--- src/rtl/branch_pkg.sv ---
// Shared definitions for the execute-stage branch resolver: branch condition
// codes, the 2-bit bimodal counter type and its saturating update helpers.
package branch_pkg;

    localparam logic [2:0] F3_BEQ  = 3'b000;
    localparam logic [2:0] F3_BNE  = 3'b001;
    localparam logic [2:0] F3_BLT  = 3'b100;
    localparam logic [2:0] F3_BGE  = 3'b101;
    localparam logic [2:0] F3_BLTU = 3'b110;
    localparam logic [2:0] F3_BGEU = 3'b111;

    typedef enum logic [1:0] {
        SNT = 2'b00,
        WNT = 2'b01,
        WT  = 2'b10,
        ST  = 2'b11
    } cnt_t;

    function automatic cnt_t cnt_inc(input cnt_t c);
        logic [1:0] n;
        n = c + 2'b01;
        return (c == ST) ? ST : cnt_t'(n);
    endfunction

    function automatic cnt_t cnt_dec(input cnt_t c);
        logic [1:0] n;
        n = c - 2'b01;
        return (c == SNT) ? SNT : cnt_t'(n);
    endfunction

    function automatic cnt_t cnt_update(input cnt_t c, input logic taken);
        return taken ? cnt_inc(c) : cnt_dec(c);
    endfunction

endpackage

--- src/rtl/bht_2bit.sv ---
// Bimodal branch history table: array of 2-bit saturating counters with one
// combinational read port and one clocked update port (read-before-write).
module bht_2bit
    import branch_pkg::*;
#(
    parameter int          BHT_DEPTH = 64,
    parameter logic [1:0]  CNT_INIT  = 2'b01,
    localparam int         IDX_W     = $clog2(BHT_DEPTH)
) (
    input  logic             clk,
    input  logic             rst,
    input  logic [IDX_W-1:0] rd_idx_i,
    output cnt_t             rd_cnt_o,
    input  logic             upd_en_i,
    input  logic [IDX_W-1:0] upd_idx_i,
    input  logic             upd_taken_i
);

    cnt_t cnt_q [BHT_DEPTH];

    always_ff @(posedge clk or posedge rst) begin
        if (rst) begin
            for (int i = 0; i < BHT_DEPTH; i++) begin
                cnt_q[i] <= cnt_t'(CNT_INIT);
            end
        end else if (upd_en_i) begin
            cnt_q[upd_idx_i] <= cnt_update(cnt_q[upd_idx_i], upd_taken_i);
        end
    end

    // Reads the registered array, so a same-cycle update is not visible yet.
    assign rd_cnt_o = cnt_q[rd_idx_i];

endmodule

--- src/rtl/branch_resolve_bht.sv ---
// Execute-stage branch resolution: evaluates branch conditions and jump targets,
// issues a registered one-cycle redirect on mispredict, trains the BHT, counts events.
module branch_resolve_bht
    import branch_pkg::*;
#(
    parameter int         XLEN      = 32,
    parameter int         BHT_DEPTH = 64,
    parameter logic [1:0] CNT_INIT  = 2'b01,
    parameter int         PERF_W    = 16
) (
    input  logic              clk,
    input  logic              rst,
    input  logic [XLEN-1:0]   if_pc,
    output logic              pred_taken,
    input  logic              ex_valid,
    input  logic              ex_branch,
    input  logic              ex_jal,
    input  logic              ex_jalr,
    input  logic [2:0]        ex_funct3,
    input  logic [XLEN-1:0]   ex_rs1,
    input  logic [XLEN-1:0]   ex_rs2,
    input  logic [XLEN-1:0]   ex_pc,
    input  logic [XLEN-1:0]   ex_imm,
    input  logic              ex_pred_taken,
    output logic              redirect,
    output logic [XLEN-1:0]   redirect_pc,
    output logic [PERF_W-1:0] branch_cnt,
    output logic [PERF_W-1:0] mispred_cnt
);

    localparam int IDX_W = $clog2(BHT_DEPTH);

    logic              redirect_q,    redirect_d;
    logic [XLEN-1:0]   redirect_pc_q, redirect_pc_d;
    logic [PERF_W-1:0] branch_cnt_q,  branch_cnt_d;
    logic [PERF_W-1:0] mispred_cnt_q, mispred_cnt_d;

    logic            eff_valid;
    logic            is_jalr, is_jal, is_br;
    logic            cond_taken;
    logic            train_en;
    logic [XLEN-1:0] br_target, jalr_sum, jalr_target, fall_through;
    cnt_t            rd_cnt;
    logic            unused_bits;

    bht_2bit #(
        .BHT_DEPTH (BHT_DEPTH),
        .CNT_INIT  (CNT_INIT)
    ) u_bht (
        .clk         (clk),
        .rst         (rst),
        .rd_idx_i    (if_pc[IDX_W+1:2]),
        .rd_cnt_o    (rd_cnt),
        .upd_en_i    (train_en),
        .upd_idx_i   (ex_pc[IDX_W+1:2]),
        .upd_taken_i (cond_taken)
    );

    assign pred_taken  = rd_cnt[1];
    assign unused_bits = ^{if_pc[XLEN-1:IDX_W+2], if_pc[1:0], rd_cnt[0]};

    always_comb begin
        cond_taken = 1'b0;
        unique case (ex_funct3)
            F3_BEQ:  cond_taken = (ex_rs1 == ex_rs2);
            F3_BNE:  cond_taken = (ex_rs1 != ex_rs2);
            F3_BLT:  cond_taken = ($signed(ex_rs1) <  $signed(ex_rs2));
            F3_BGE:  cond_taken = ($signed(ex_rs1) >= $signed(ex_rs2));
            F3_BLTU: cond_taken = (ex_rs1 <  ex_rs2);
            F3_BGEU: cond_taken = (ex_rs1 >= ex_rs2);
            default: cond_taken = 1'b0;
        endcase
    end

    always_comb begin
        // The instruction sitting in EX while a redirect is out is wrong-path.
        eff_valid    = ex_valid & ~redirect_q;
        is_jalr      = ex_jalr;
        is_jal       = ex_jal & ~ex_jalr;
        is_br        = ex_branch & ~ex_jal & ~ex_jalr;
        br_target    = ex_pc + ex_imm;
        jalr_sum     = ex_rs1 + ex_imm;
        jalr_target  = {jalr_sum[XLEN-1:1], 1'b0};
        fall_through = ex_pc + XLEN'(4);
        train_en     = eff_valid & is_br;

        redirect_d    = 1'b0;
        redirect_pc_d = '0;
        if (eff_valid) begin
            if (is_jalr) begin
                redirect_d    = 1'b1;
                redirect_pc_d = jalr_target;
            end else if (is_jal) begin
                redirect_d    = 1'b1;
                redirect_pc_d = br_target;
            end else if (is_br && (cond_taken != ex_pred_taken)) begin
                redirect_d    = 1'b1;
                redirect_pc_d = cond_taken ? br_target : fall_through;
            end
        end

        branch_cnt_d = branch_cnt_q;
        if (train_en && (branch_cnt_q != '1)) begin
            branch_cnt_d = branch_cnt_q + PERF_W'(1);
        end
        mispred_cnt_d = mispred_cnt_q;
        if (redirect_d && (mispred_cnt_q != '1)) begin
            mispred_cnt_d = mispred_cnt_q + PERF_W'(1);
        end
    end

    always_ff @(posedge clk or posedge rst) begin
        if (rst) begin
            redirect_q    <= 1'b0;
            redirect_pc_q <= '0;
            branch_cnt_q  <= '0;
            mispred_cnt_q <= '0;
        end else begin
            redirect_q    <= redirect_d;
            redirect_pc_q <= redirect_pc_d;
            branch_cnt_q  <= branch_cnt_d;
            mispred_cnt_q <= mispred_cnt_d;
        end
    end

    assign redirect    = redirect_q;
    assign redirect_pc = redirect_pc_q;
    assign branch_cnt  = branch_cnt_q;
    assign mispred_cnt = mispred_cnt_q;

endmodule

--- config.mk ---
export PLATFORM = asap7
export DESIGN_NAME = branch_resolve_bht
export DESIGN_NICKNAME = d
export VERILOG_FILES = /design/src/rtl/branch_pkg.sv /design/src/rtl/bht_2bit.sv /design/src/rtl/branch_resolve_bht.sv
export SDC_FILE = /design/constraint.sdc
export NUM_CORES = 1
export LEC_CHECK = 0
export BUFFER_PORTS_ARGS = -buffer_cell BUFx2_ASAP7_75t_R
export CELL_PAD_IN_SITES_DETAIL_PLACEMENT = 0
export CELL_PAD_IN_SITES_GLOBAL_PLACEMENT = 2
export CORE_MARGIN = 1.2
export CORE_UTILIZATION = 39
export CORNER = TC
export DETAILED_ROUTE_END_ITERATION = 7
export GPL_TIMING_DRIVEN = 0
export PLACE_DENSITY = 0.93
export SLEW_MARGIN = 10
export SYNTH_ARGS = -nofsm -noshare
export SYNTH_HDL_FRONTEND = slang
export SYNTH_HIERARCHICAL = 1
export SYNTH_MINIMUM_KEEP_SIZE = 0
export SYNTH_SLANG_ARGS = --single-unit
export TNS_END_PERCENT = 100
--- constraint.sdc ---
# times in ps, capacitances in fF
create_clock -name clk -period 705 [get_ports clk]
set_clock_uncertainty 15 [all_clocks]
set_input_delay 35.25 -clock clk [delete_from_list [all_inputs] [get_ports clk]]
set_output_delay 35.25 -clock clk [all_outputs]
set_load 0.5 [all_outputs]
### Word-level counts from Yosys, hierarchy flattened

Cells that the tools add are included.
Widths: inputs -> output; s select.

* bits in registers: 193
* word-level logic and storage cells: 131

* add/sub/neg operators: 7
* bitwise logic cells: 10
* $lt $le $gt $ge: 7
* reductions and logical operators: 6
* equal/unequal tests: 11
* mux-type cells: 22

Operators with widths (number)
* $mux 32: 5
* $bwmux 128: 1
* $add 32x32->32: 2
* $ge 32x32->1: 2
* $lt 32x32->1: 2
* $add 16x1->16 const B: 2
* $add 32x3->32 const B: 1
* $eq 32x32->1: 1
* $ne 16x16->1 const B: 2
* $ne 32x32->1: 1
* $bmux 2 s6: 2
* $mux 2: 8
* $ge 7x7->1 const B: 2
* $not 6->7: 2
* $demux 2 s6: 1
* $eq 3x3->1 const B: 4
* $lt 7x1->1 const B: 1
* $pmux 1 s6: 1
* $and 1x1->1: 5
* $logic_and 1x1->1: 4
* $mux 1: 4
* $eq 3x1->1 const B: 1
* $logic_not 3->1: 1
* $not 1->1: 3
* other kinds (5): 5

### Logic depth before layout (Yosys ltp)

Gate-level depths: netlist of the first run.

* depth after elaboration: 9
* gate-level depth with buffers: 16
* gate-level depth less buffers: 16

### Hierarchy

The synthesis of the first run kept the hierarchy.

By module, submodules not included
* branch_resolve_bht: times used 1, cells each 1116, area an instance 136.906 um^2
* bht_2bit: times used 1, cells each 1102, area an instance 134.267 um^2

### Worst setup path before layout of the first run

OpenSTA, ideal clock, no wires.

* path kind: input port to flip-flop
* start point: in ex_imm[1]
* end point: reg redirect_pc_q[27] (netlist: redirect_pc[27])
* setup time: 18.8 ps
* path slack: 214.1 ps
* cell stages on the path: 15
* arrival time: 457.1 ps
* path through: INVx1 > FAx1 > FAx1 > INVx1 > MAJx2 > MAJx2 > AO21x1 > AO21x1 > AO21x1 > AO21x1 > AO21x1 > AO21x1 > XOR2x2 > AO22x1 > OA21x2

* longest elaborated chain between the ends: 6
* elaborated cells on any way between the ends: 7
* those cells by class: 2 x add/sub; 5 x mux

RTL lines
* start, declared: RTL line branch_resolve_bht.sv:23 `input logic [XLEN-1:0] ex_imm,`
* $add 32x32->32: RTL line branch_resolve_bht.sv:81 `br_target = ex_pc + ex_imm;`
* $mux 32: RTL line branch_resolve_bht.sv:98 `redirect_pc_d = cond_taken ? br_target : fall_through;`
* $mux 32: RTL line branch_resolve_bht.sv:96 `end else if (is_br && (cond_taken != ex_pred_taken)) begin`
* $mux 32: RTL line branch_resolve_bht.sv:93 `end else if (is_jal) begin`
* $mux 32 *: RTL line branch_resolve_bht.sv:90 `if (is_jalr) begin`
* $mux 32 *: RTL line branch_resolve_bht.sv:89 `if (eff_valid) begin`
* net redirect_pc_d[27]: RTL line branch_resolve_bht.sv:34 `logic [XLEN-1:0] redirect_pc_q, redirect_pc_d;`
* end signal, assigned: RTL line branch_resolve_bht.sv:120 `redirect_pc_q <= redirect_pc_d;`
* end, declared: RTL line branch_resolve_bht.sv:34

The timed path passes the listed nets; every way through them passes the cells marked *.
A chain may end at the register's enable or synchronous reset.

### Final worst setup path of the first run

* start point: reg redirect_q (netlist: redirect)
* end point: reg branch_cnt_q[13] (netlist: branch_cnt[13])

* longest elaborated chain between the ends: 4

RTL lines
* start, declared: RTL line branch_resolve_bht.sv:33 `logic redirect_q, redirect_d;`
* start signal, assigned: RTL line branch_resolve_bht.sv:119 `redirect_q <= redirect_d;`
* $not 1->1: RTL line branch_resolve_bht.sv:77 `eff_valid = ex_valid & ~redirect_q;`
* $and 1x1->1: RTL line branch_resolve_bht.sv:77
* $and 1x1->1: RTL line branch_resolve_bht.sv:85 `train_en = eff_valid & is_br;`
* net train_en: RTL line branch_resolve_bht.sv:41 `logic train_en;`
* $logic_and 1x1->1: RTL line branch_resolve_bht.sv:103 `if (train_en && (branch_cnt_q != '1)) begin`
* end signal, assigned: RTL line branch_resolve_bht.sv:121 `branch_cnt_q <= branch_cnt_d;`
* end, declared: RTL line branch_resolve_bht.sv:35 `logic [PERF_W-1:0] branch_cnt_q, branch_cnt_d;`

The timed path passes the listed nets, and every way through them passes these cells.

==> results of run 1 <==
repair_timing:
action,in CTS,in global routing
hold buffers,19,0
endpoints found under the setup margin,0,0
endpoints found under the hold margin,62,0
gates resized for setup,0,0
path summary, 6_finish.rpt:
| kind | startpoint | endpoint | slack (ps) | cells after the start |
|---|---|---|---|---|
| setup / recovery | redirect$_DFF_PP0_ | branch_cnt[13]$_DFFE_PP0P_ | 179 | 12 |
| hold / removal | ex_branch | branch_cnt[15]$_DFFE_PP0P_ | 5 | 4 |
| setup reg to reg | redirect$_DFF_PP0_ | branch_cnt[13]$_DFFE_PP0P_ | 179 | 12 |
| hold reg to reg | branch_cnt[15]$_DFFE_PP0P_ | branch_cnt[15]$_DFFE_PP0P_ | 44 | 1 |
| max in group asynchronous | rst | u_bht/cnt_q[22]$_DFFE_PP1P_ | 508 | 7 |
| min in group asynchronous | rst | redirect_pc[9]$_DFF_PP0_ | 6 | 5 |
layout make-up:
type	instances	area, um^2
Clock inverter	13	1.46
Tap cell	238	6.94
Timing Repair Buffer	175	14.1
Inverter	236	10.4
Fill cell	3466	365
Buffer	166	14.1
Multi-Input combinational cell	1526	164
Tie cell	193	8.44
Clock buffer	19	5.69
Sequential cell	193	73.2
cell usage in the layout (no fill, tap or decap), types with 4 or more instances in the layout:
master,n
BUFx2,297
INVx1,233
AND2x2,219
NAND2x1,204
AO21x1,201
DFFASRHQNx1,193
TIEHIx1,193
OA21x2,124
OA211x2,122
XOR2x2,106
MAJx2,85
AND3x1,83
XNOR2x2,74
NOR2x1,57
OR2x2,43
OR3x1,40
AND4x1,24
AO32x1,21
BUFx16f,20
BUFx6f,19
OR4x1,17
BUFx3,15
AO221x1,14
OAI21x1,13
AO22x1,11
OR5x1,11
AO222x2,9
XNOR2x1,8
AO31x2,5
INVx5,5
AND5x1,4
OA31x2,4
NAND3x1,4
BUFx4f,4
AOI21x1,4
FAx1,4
INVx4,4
metrics by stage:
step	setup TNS [ps]	utilization [%]
after CTS	0	45.0
after global routing	0	45.0
after global placement	-6834	43.4
after detailed placement	0	43.7
after floorplan	0	-
final	0	45.0
layer usage:
metal  track usage [%]  vias to the layer above  wire [um]
M1                   -                     7667          -
M2                24.3                    11700       2620
M3                22.3                     1470       3610
M4                3.27                      142        853
M5                2.23                        0        174
M6                   0                        0          0
M7                   0                        -          0
power by group:
group | leakage [uW] | internal [uW] | switching (uW) | total, uW
sequential | 0.0317 | 260 | 20.1 | 280
clock | 0.0109 | 183 | 152 | 335
combinational | 0.198 | 202 | 187 | 389
state kept, by name, summed over array words and instances, names as in the netlist:
name	flops
redirect	1
redirect_pc	32
branch_cnt	16
mispred_cnt	16
u_bht/cnt_q	128
tightest hold or removal path: stages:
cell and delay [ps]:
BUFx2 18, AND2x2 28, NAND2x1 21, OAI21x1 10
==> impl_metrics.json, run 1 <==
{
  "cp-start-kind": "register",
  "fin_area_um2": 299,
  "clkTransAtPathRegs_ps": 15,
  "wl_per_cell_um": 2.63,
  "grt_use_total_pct": 10.7,
  "io_buffer_count": 151,
  "total_power_uw": 1000,
  "viasPerCell": 7.59,
  "rsz0062_at_grt": "no",
  "cts.sinks": 193,
  "clk_path_buf_depth": 2,
  "slew_violations": 0,
  "root_buffer": "BUFx8",
  "fmax_ghz": 1.90,
  "area_growth_pct": 14.0,
  "cts_setup_buffers": 0,
  "numCtsBuffers": 17,
  "fin_cells": 2759,
  "worstPathArrival_ps": 571,
  "yosysWarnings": 33,
  "powerDensity_nw_per_um2": 3360,
  "drt_first_pass_iters": 4,
  "diodes": 0,
  "synth_area_um2": 262,
  "fp.dieW_um": 28.3,
  "start_util_pct": 39.5,
  "vias": 20900,
  "antenna_left": 0,
  "avgSynthCellArea_um2": 0.123,
  "overflow": 0,
  "die_h_um": 28.3,
  "crit_family": "simple AND/OR/NAND/NOR gates",
  "pre_cts_ws_ps": 149,
  "dp.cells": 2708,
  "path_cells": "AND2x2 > NAND2x1 > INVx1 > OA21x2 > AND3x1 > NAND2x1 > OR5x1 > OR3x1 > OR2x2 > OR2x2 > OR3x1 > XNOR2x2",
  "critPathKind": "reg -> reg",
  "htree_levels": 4,
  "crit_slowest_cell": "DFFASRHQNx1",
  "drtIter0Drc": 406,
  "post-route-drc-count": 0,
  "drive_above_1_share_pct": 46.6,
  "grt_pass1_wl_mm": 10.7,
  "critPathRequiredTime_ps": 750,
  "hp-class": "in -> reg",
  "critPathMaxFanout": 8,
  "maxCapViolations": 0,
  "fin_hold_ws_ps": 4.99,
  "tritoncts": "done",
  "vdd_drop_max_uv": 2400,
  "wl_mm": 7.25,
  "coreArea_um2": 663,
  "dieArea_um2": 802,
  "setup_viol": 0,
  "rows": 95,
  "fin_ws_ps": 179,
  "first_global_vias": 18800,
  "worstMarginPinSlew_ps": 112,
  "status": "finished, final reports clean",
  "ioPinCount": 236,
  "critPathMaxStageDelay_ps": 79,
  "crit_buf_inv": 1,
  "finalHoldViolations": 0,
  "slew_headroom_pct": 65.1,
  "synthCells": 2123,
  "place_area_um2": 290,
  "post-dp-hpwl_mm": 5.78,
  "fin_nets": 2682,
  "leakagePower_uw": 0.240,
  "grt_max_degree": 36,
  "min_period_over_period_pct": 74.6,
  "worstSkewPairLatency_ps": 83,
  "endpoint_kind": "register",
  "place_congestion": 0.625,
  "fin_crit_ps": 526
}
(Power assumes the default switching activity.)
==> run 2: changes to the inputs <==
- CORE_UTILIZATION: 39 -> 35
- PLACE_DENSITY: 0.93 -> 0.89
- clock period: 705 -> 435 ps (I/O delays scaled with it)
==> run 2 against run 1 <==
Compared with the run above:
- clock power rose by 63%
- register-to-register slack got worse by 180 ps
- largest power group unchanged
- critical path type is now in -> reg
- clock-buffer cell count did not move
- the run now ends with negative hold slack, negative setup slack unresolved
- combinational power rose by 70%
- critical endpoint is now redirect_pc[30]$_DFF_PP0_
- core utilization fell by 3.2 points
- die area rose by 10%
==> impl_metrics.json, run 2 (synthesized netlist as in run 1, its figures left out) <==
{
  "status": "finished, violations left",
  "violations": "negative hold slack, negative setup slack",
  "wl_m2_mm": 2.84,
  "clkTransAtPathRegs_ps": 14,
  "endpoint_kind": "register",
  "pre_cts_ws_ps": -98.5,
  "drt_first_pass_iters": 4,
  "post-dp-hpwl_mm": 5.91,
  "htree_levels": 4,
  "fin_cells": 2847,
  "mostFrequentLayoutCell": "BUFx2",
  "grt_pass1_wl_mm": 10.9,
  "viasPerCell": 7.42,
  "setup_viol": 1,
  "die_h_um": 29.8,
  "start_util_pct": 35.6,
  "fin_nets": 2757,
  "fin_hold_ws_ps": -18.1,
  "area_growth_pct": 17.5,
  "tritoncts": "done",
  "slew_headroom_pct": 59.3,
  "worstPathArrival_ps": 479,
  "io_buffer_count": 151,
  "fp.dieW_um": 29.8,
  "wl_mm": 7.47,
  "first_global_vias": 19100,
  "fin_ws_ps": -1.38,
  "rows": 100,
  "hp-class": "in -> reg",
  "ioPinCount": 236,
  "cts_hold_buf": 44,
  "total_power_uw": 1660,
  "worstMarginPinSlew_ps": 130,
  "layout_common_cells": "BUFx2, INVx1, AND2x2, AO21x1, NAND2x1",
  "dr_wl_m3_mm": 3.58,
  "fmax_ghz": 2.29,
  "maxCapViolations": 0,
  "cp-start-kind": "input port",
  "vias": 21100,
  "critPathKind": "in -> reg",
  "root_buffer": "BUFx8",
  "drive_above_1_share_pct": 49.3,
  "worstSkewPairLatency_ps": 85,
  "clk_path_buf_depth": 2,
  "final.setup.tns_ps": -1.38,
  "fin_crit_ps": 436,
  "antenna_left": 0,
  "rsz0062_at_grt": "yes",
  "place_congestion": 0.633,
  "top_register": "u_bht/cnt_q",
  "overflow": 0,
  "numCtsBuffers": 17,
  "largest_reg_flops": 128,
  "grt_use_total_pct": 9.88,
  "slew_violations": 0,
  "finalHoldViolations": 1,
  "grt_max_degree": 50,
  "leakagePower_uw": 0.254,
  "diodes": 0,
  "post-route-drc-count": 0,
  "dieArea_um2": 885,
  "r2r_slack_ps": 3,
  "cts.sinks": 193,
  "coreArea_um2": 736,
  "critPathRequiredTime_ps": 478,
  "drtIter0Drc": 494,
  "critPathMaxFanout": 3,
  "wl_m4_um": 786,
  "vdd_drop_max_uv": 3700,
  "dp.cells": 2720,
  "wl_per_cell_um": 2.62,
  "powerDensity_nw_per_um2": 5380,
  "min_period_over_period_pct": 100
}
[run 2: changes by cell type in the layout (fill, tap and decap cells not counted), moves of 5 or more]
cell	change
BUFx3	+45
INVx2	+5
BUFx6f	+6
INVx1	-6
BUFx2	+19
NAND2x2	+8
AND3x1	-6
NAND2x1	-8
[run 2: final timing paths]
| path | start | to | cells past startpoint |
|---|---|---|---|
| max | ex_imm[0] | redirect_pc[30]$_DFF_PP0_ | 15 |
| min | ex_pc[0] | redirect_pc[0]$_DFF_PP0_ | 4 |
| max reg2reg | branch_cnt[5]$_DFFE_PP0P_ | branch_cnt[13]$_DFFE_PP0P_ | 12 |
| min reg2reg | branch_cnt[15]$_DFFE_PP0P_ | branch_cnt[15]$_DFFE_PP0P_ | 1 |
| max in group asynchronous | rst | u_bht/cnt_q[36]$_DFFE_PP1P_ | 6 |
| min in group asynchronous | rst | u_bht/cnt_q[105]$_DFFE_PP0P_ | 5 |
[run 2: through the flow]
stage | utilization [%] | area (um^2)
after CTS | 41.4 | 305
after global routing | 41.8 | 308
after floorplan | - | 272
after global placement | 39.4 | 290
after detailed placement | 39.6 | 292
final | 41.8 | 308
[run 2: repair_timing]
item,CTS,global route
pin swaps,14,44
resized for setup,5,16
endpoints found under the hold margin,86,1
setup buffers,26,26
setup endpoints to repair,26,157
[run 2: layout make-up]
class | count | area, um^2
Sequential cell | 193 | 73.2
Inverter | 236 | 10.6
Tie cell | 193 | 8.44
Timing Repair Buffer | 251 | 20.5
Clock buffer | 19 | 5.69
Buffer | 165 | 14.9
Fill cell | 3840 | 428
Tap cell | 251 | 7.32
Clock inverter | 13 | 1.65
Multi-Input combinational cell | 1526 | 166
[run 2: worst max-delay path, cell delays in order]
cell     delay (ps)
BUFx2            24
NAND2x2          17
FAx1             24
MAJx2            36
AO21x1           24
AO221x1          37
AO32x1           40
AO21x2           30
AO221x1          35
AO32x1           41
AO32x1           35
MAJx2            30
XNOR2x2          29
AO32x1           25
AO32x1           26
[run 2: report_power, final]
group	internal [uW]	leakage, uW	switching (uW)
Clock	297	0.0108	248
Sequential	421	0.0317	29.6
Combinational	349	0.212	313
Total	1070	0.254	590
[run 2: layer usage]
| metal | share of wire, % | vias up | global-route usage [%] |
|---|---|---|---|
| M1 | - | 7815 | - |
| M3 | 48 | 1310 | 19.7 |
| M5 | 3.5 | 2 | 2.77 |
| M4 | 11 | 194 | 3.05 |
| M7 | 0 | - | 0 |
| M2 | 38 | 11800 | 22.8 |
| M6 | 0 | 0 | 0 |
==> run 3: changes to the inputs <==
- RECOVER_POWER: unset -> 25
- SETUP_SLACK_MARGIN: unset -> 5.0
==> run 3 against run 2 <==
Compared with the run above:
- the flow finishes with violations (max-capacitance violations, max-slew violations, negative setup slack)
- maximum frequency hardly changed
- wire length up 0.28%
- non-clock buffer count rose by 10
- critical path type is now reg -> reg
- largest cell class unchanged
==> impl_metrics.json, run 3 (synthesized netlist as in run 1, its figures left out) <==
{
  "status": "finished, violations left",
  "violations": "max-capacitance violations, max-slew violations, negative setup slack",
  "rr_worst_depth": 12,
  "critPathKind": "reg -> reg",
  "post-dp-hpwl_mm": 5.89,
  "worst-path-stages": 12,
  "overflow": 0,
  "critPathRequiredTime_ps": 483,
  "crit_family": "simple AND/OR/NAND/NOR gates",
  "start_util_pct": 35.6,
  "numCtsBuffers": 17,
  "layout_common_cells": "BUFx2, INVx1, AND2x2, AO21x1, NAND2x1",
  "crit_slowest_cell": "DFFASRHQNx1",
  "total_power_uw": 1660,
  "fmax_ghz": 2.29,
  "hp-class": "in -> reg",
  "vdd_drop_max_uv": 4310,
  "wl_per_cell_um": 2.62,
  "worstPathArrival_ps": 485,
  "coreArea_um2": 736,
  "critPathMaxFanout": 4,
  "worstSetupStartpoint": "branch_cnt[5]$_DFFE_PP0P_",
  "cp-start-kind": "register",
  "fin_ws_ps": -1.80,
  "min_period_over_period_pct": 100,
  "ioPinCount": 236,
  "io_buffer_count": 151,
  "rsz0062_at_grt": "yes",
  "clk_path_buf_depth": 2,
  "antenna_left": 0,
  "die_h_um": 29.8,
  "final.setup.tns_ps": -1.80,
  "worstSkewPairLatency_ps": 85,
  "critPathMaxStageDelay_ps": 70,
  "dp.cells": 2720,
  "wl_mm": 7.49,
  "setup_viol": 1,
  "post-route-drc-count": 0,
  "powerDensity_nw_per_um2": 5360,
  "rr_endpoint": "branch_cnt[13]$_DFFE_PP0P_",
  "drive_above_1_share_pct": 49.3,
  "slew_violations": 44,
  "seq_area_um2": 73.2,
  "root_buffer": "BUFx8",
  "place_congestion": 0.622,
  "fp.dieW_um": 29.8,
  "clkTransAtPathRegs_ps": 17,
  "htree_levels": 4,
  "fin_cells": 2857,
  "viasPerCell": 7.43,
  "diodes": 0,
  "mostFrequentLayoutCell": "BUFx2",
  "fin_crit_ps": 437,
  "cpMostUsedCell": "OR4x1",
  "finalHoldViolations": 0,
  "first_global_vias": 19100,
  "drt_first_pass_iters": 4,
  "r2r_start": "branch_cnt[5]$_DFFE_PP0P_",
  "r2r_slack_ps": -2,
  "top_register": "u_bht/cnt_q",
  "maxCapViolations": 1,
  "multi_input_area_um2": 166,
  "crit_buf_inv": 0,
  "grt_use_total_pct": 9.89,
  "grt_pass1_wl_mm": 11.0,
  "final_util_pct": 42.0,
  "dieArea_um2": 885,
  "fill_cells": 3743,
  "largest_reg_flops": 128,
  "path_cells": "OR4x1 > OR4x1 > OR4x1 > OA21x2 > AND3x4 > NAND2x2 > OR5x1 > OR3x1 > OR2x2 > OR2x2 > OR3x1 > XNOR2x2",
  "rows": 100,
  "fin_nets": 2767,
  "endpoint_kind": "register",
  "whs_path_depth": 5,
  "leakagePower_uw": 0.255,
  "slew_headroom_pct": -49.9,
  "crit_path_end": "branch_cnt[13]$_DFFE_PP0P_",
  "grt_max_degree": 48,
  "worstMarginPinSlew_ps": 480,
  "vias": 21200,
  "cts.sinks": 193,
  "drtIter0Drc": 379,
  "area_growth_pct": 18.1,
  "tritoncts": "done"
}
==> run 3: tightest hold or removal path, stage by stage <==
cell	delay, ps
BUFx12f	13
XOR2x2	23
NAND2x1	8
AO32x1	24
OA21x2	24
==> run 3: worst min path at each step <==
stage	to	start	slack [ps]
after floorplan	redirect_pc[30]$_DFF_PP0_	ex_valid	19
after global placement	redirect_pc[30]$_DFF_PP0_	ex_valid	46
after detailed placement	redirect_pc[31]$_DFF_PP0_	rst	43
after CTS	redirect_pc[23]$_DFF_PP0_	ex_pc[21]	0.2
after global routing	redirect_pc[26]$_DFF_PP0_	ex_rs1[26]	0.3
final	redirect_pc[26]$_DFF_PP0_	ex_rs1[26]	3
==> run 3: layout make-up <==
cell class / instances / area share (%)
multi-input cells: 1526 / 53.6
inverters: 236 / 3.40
well taps: 251 / 2.37
plain buffers: 166 / 4.87
clock inverters: 13 / 0.782
flip-flops and latches: 193 / 23.6
repair buffers: 260 / 6.85
tie cells: 193 / 2.73
clock buffers: 19 / 1.80
==> run 3: repair_timing <==
| item | in CTS | in global routing |
|---|---|---|
| pin swaps | 32 | 59 |
| resized for setup | 7 | 28 |
| setup buffers | 34 | 28 |
| endpoints found under the hold margin | 84 | 1 |
| hold buffers | 43 | 1 |
| setup endpoints to repair | 90 | 103 |
==> run 3: power by group <==
part	leakage, uW	internal, uW	switching, uW	total, uW
Combinational	0.213	356	315	671
Sequential	0.0317	421	29.9	451
Clock	0.0106	291	247	538
==> run 3: metrics by stage <==
step	setup slack (ps)	instance area (um^2)	hold slack (ps)
after floorplan	-24.7	272	19.1
after global placement	-98.2	290	46.0
after detailed placement	-101	292	43.0
after CTS	-6.65	307	0.175
after global routing	-16.5	309	0.317
final	-1.80	309	2.68
==> run 3: metal layers <==
metal | up-vias | wire (um) | global-route usage, %
M7 | - | 0 | 0
M6 | 0 | 0 | 0
M5 | 0 | 241 | 2.50
M4 | 178 | 842 | 2.98
M3 | 1405 | 3620 | 20.1
M2 | 11800 | 2790 | 22.7
M1 | 7838 | - | -
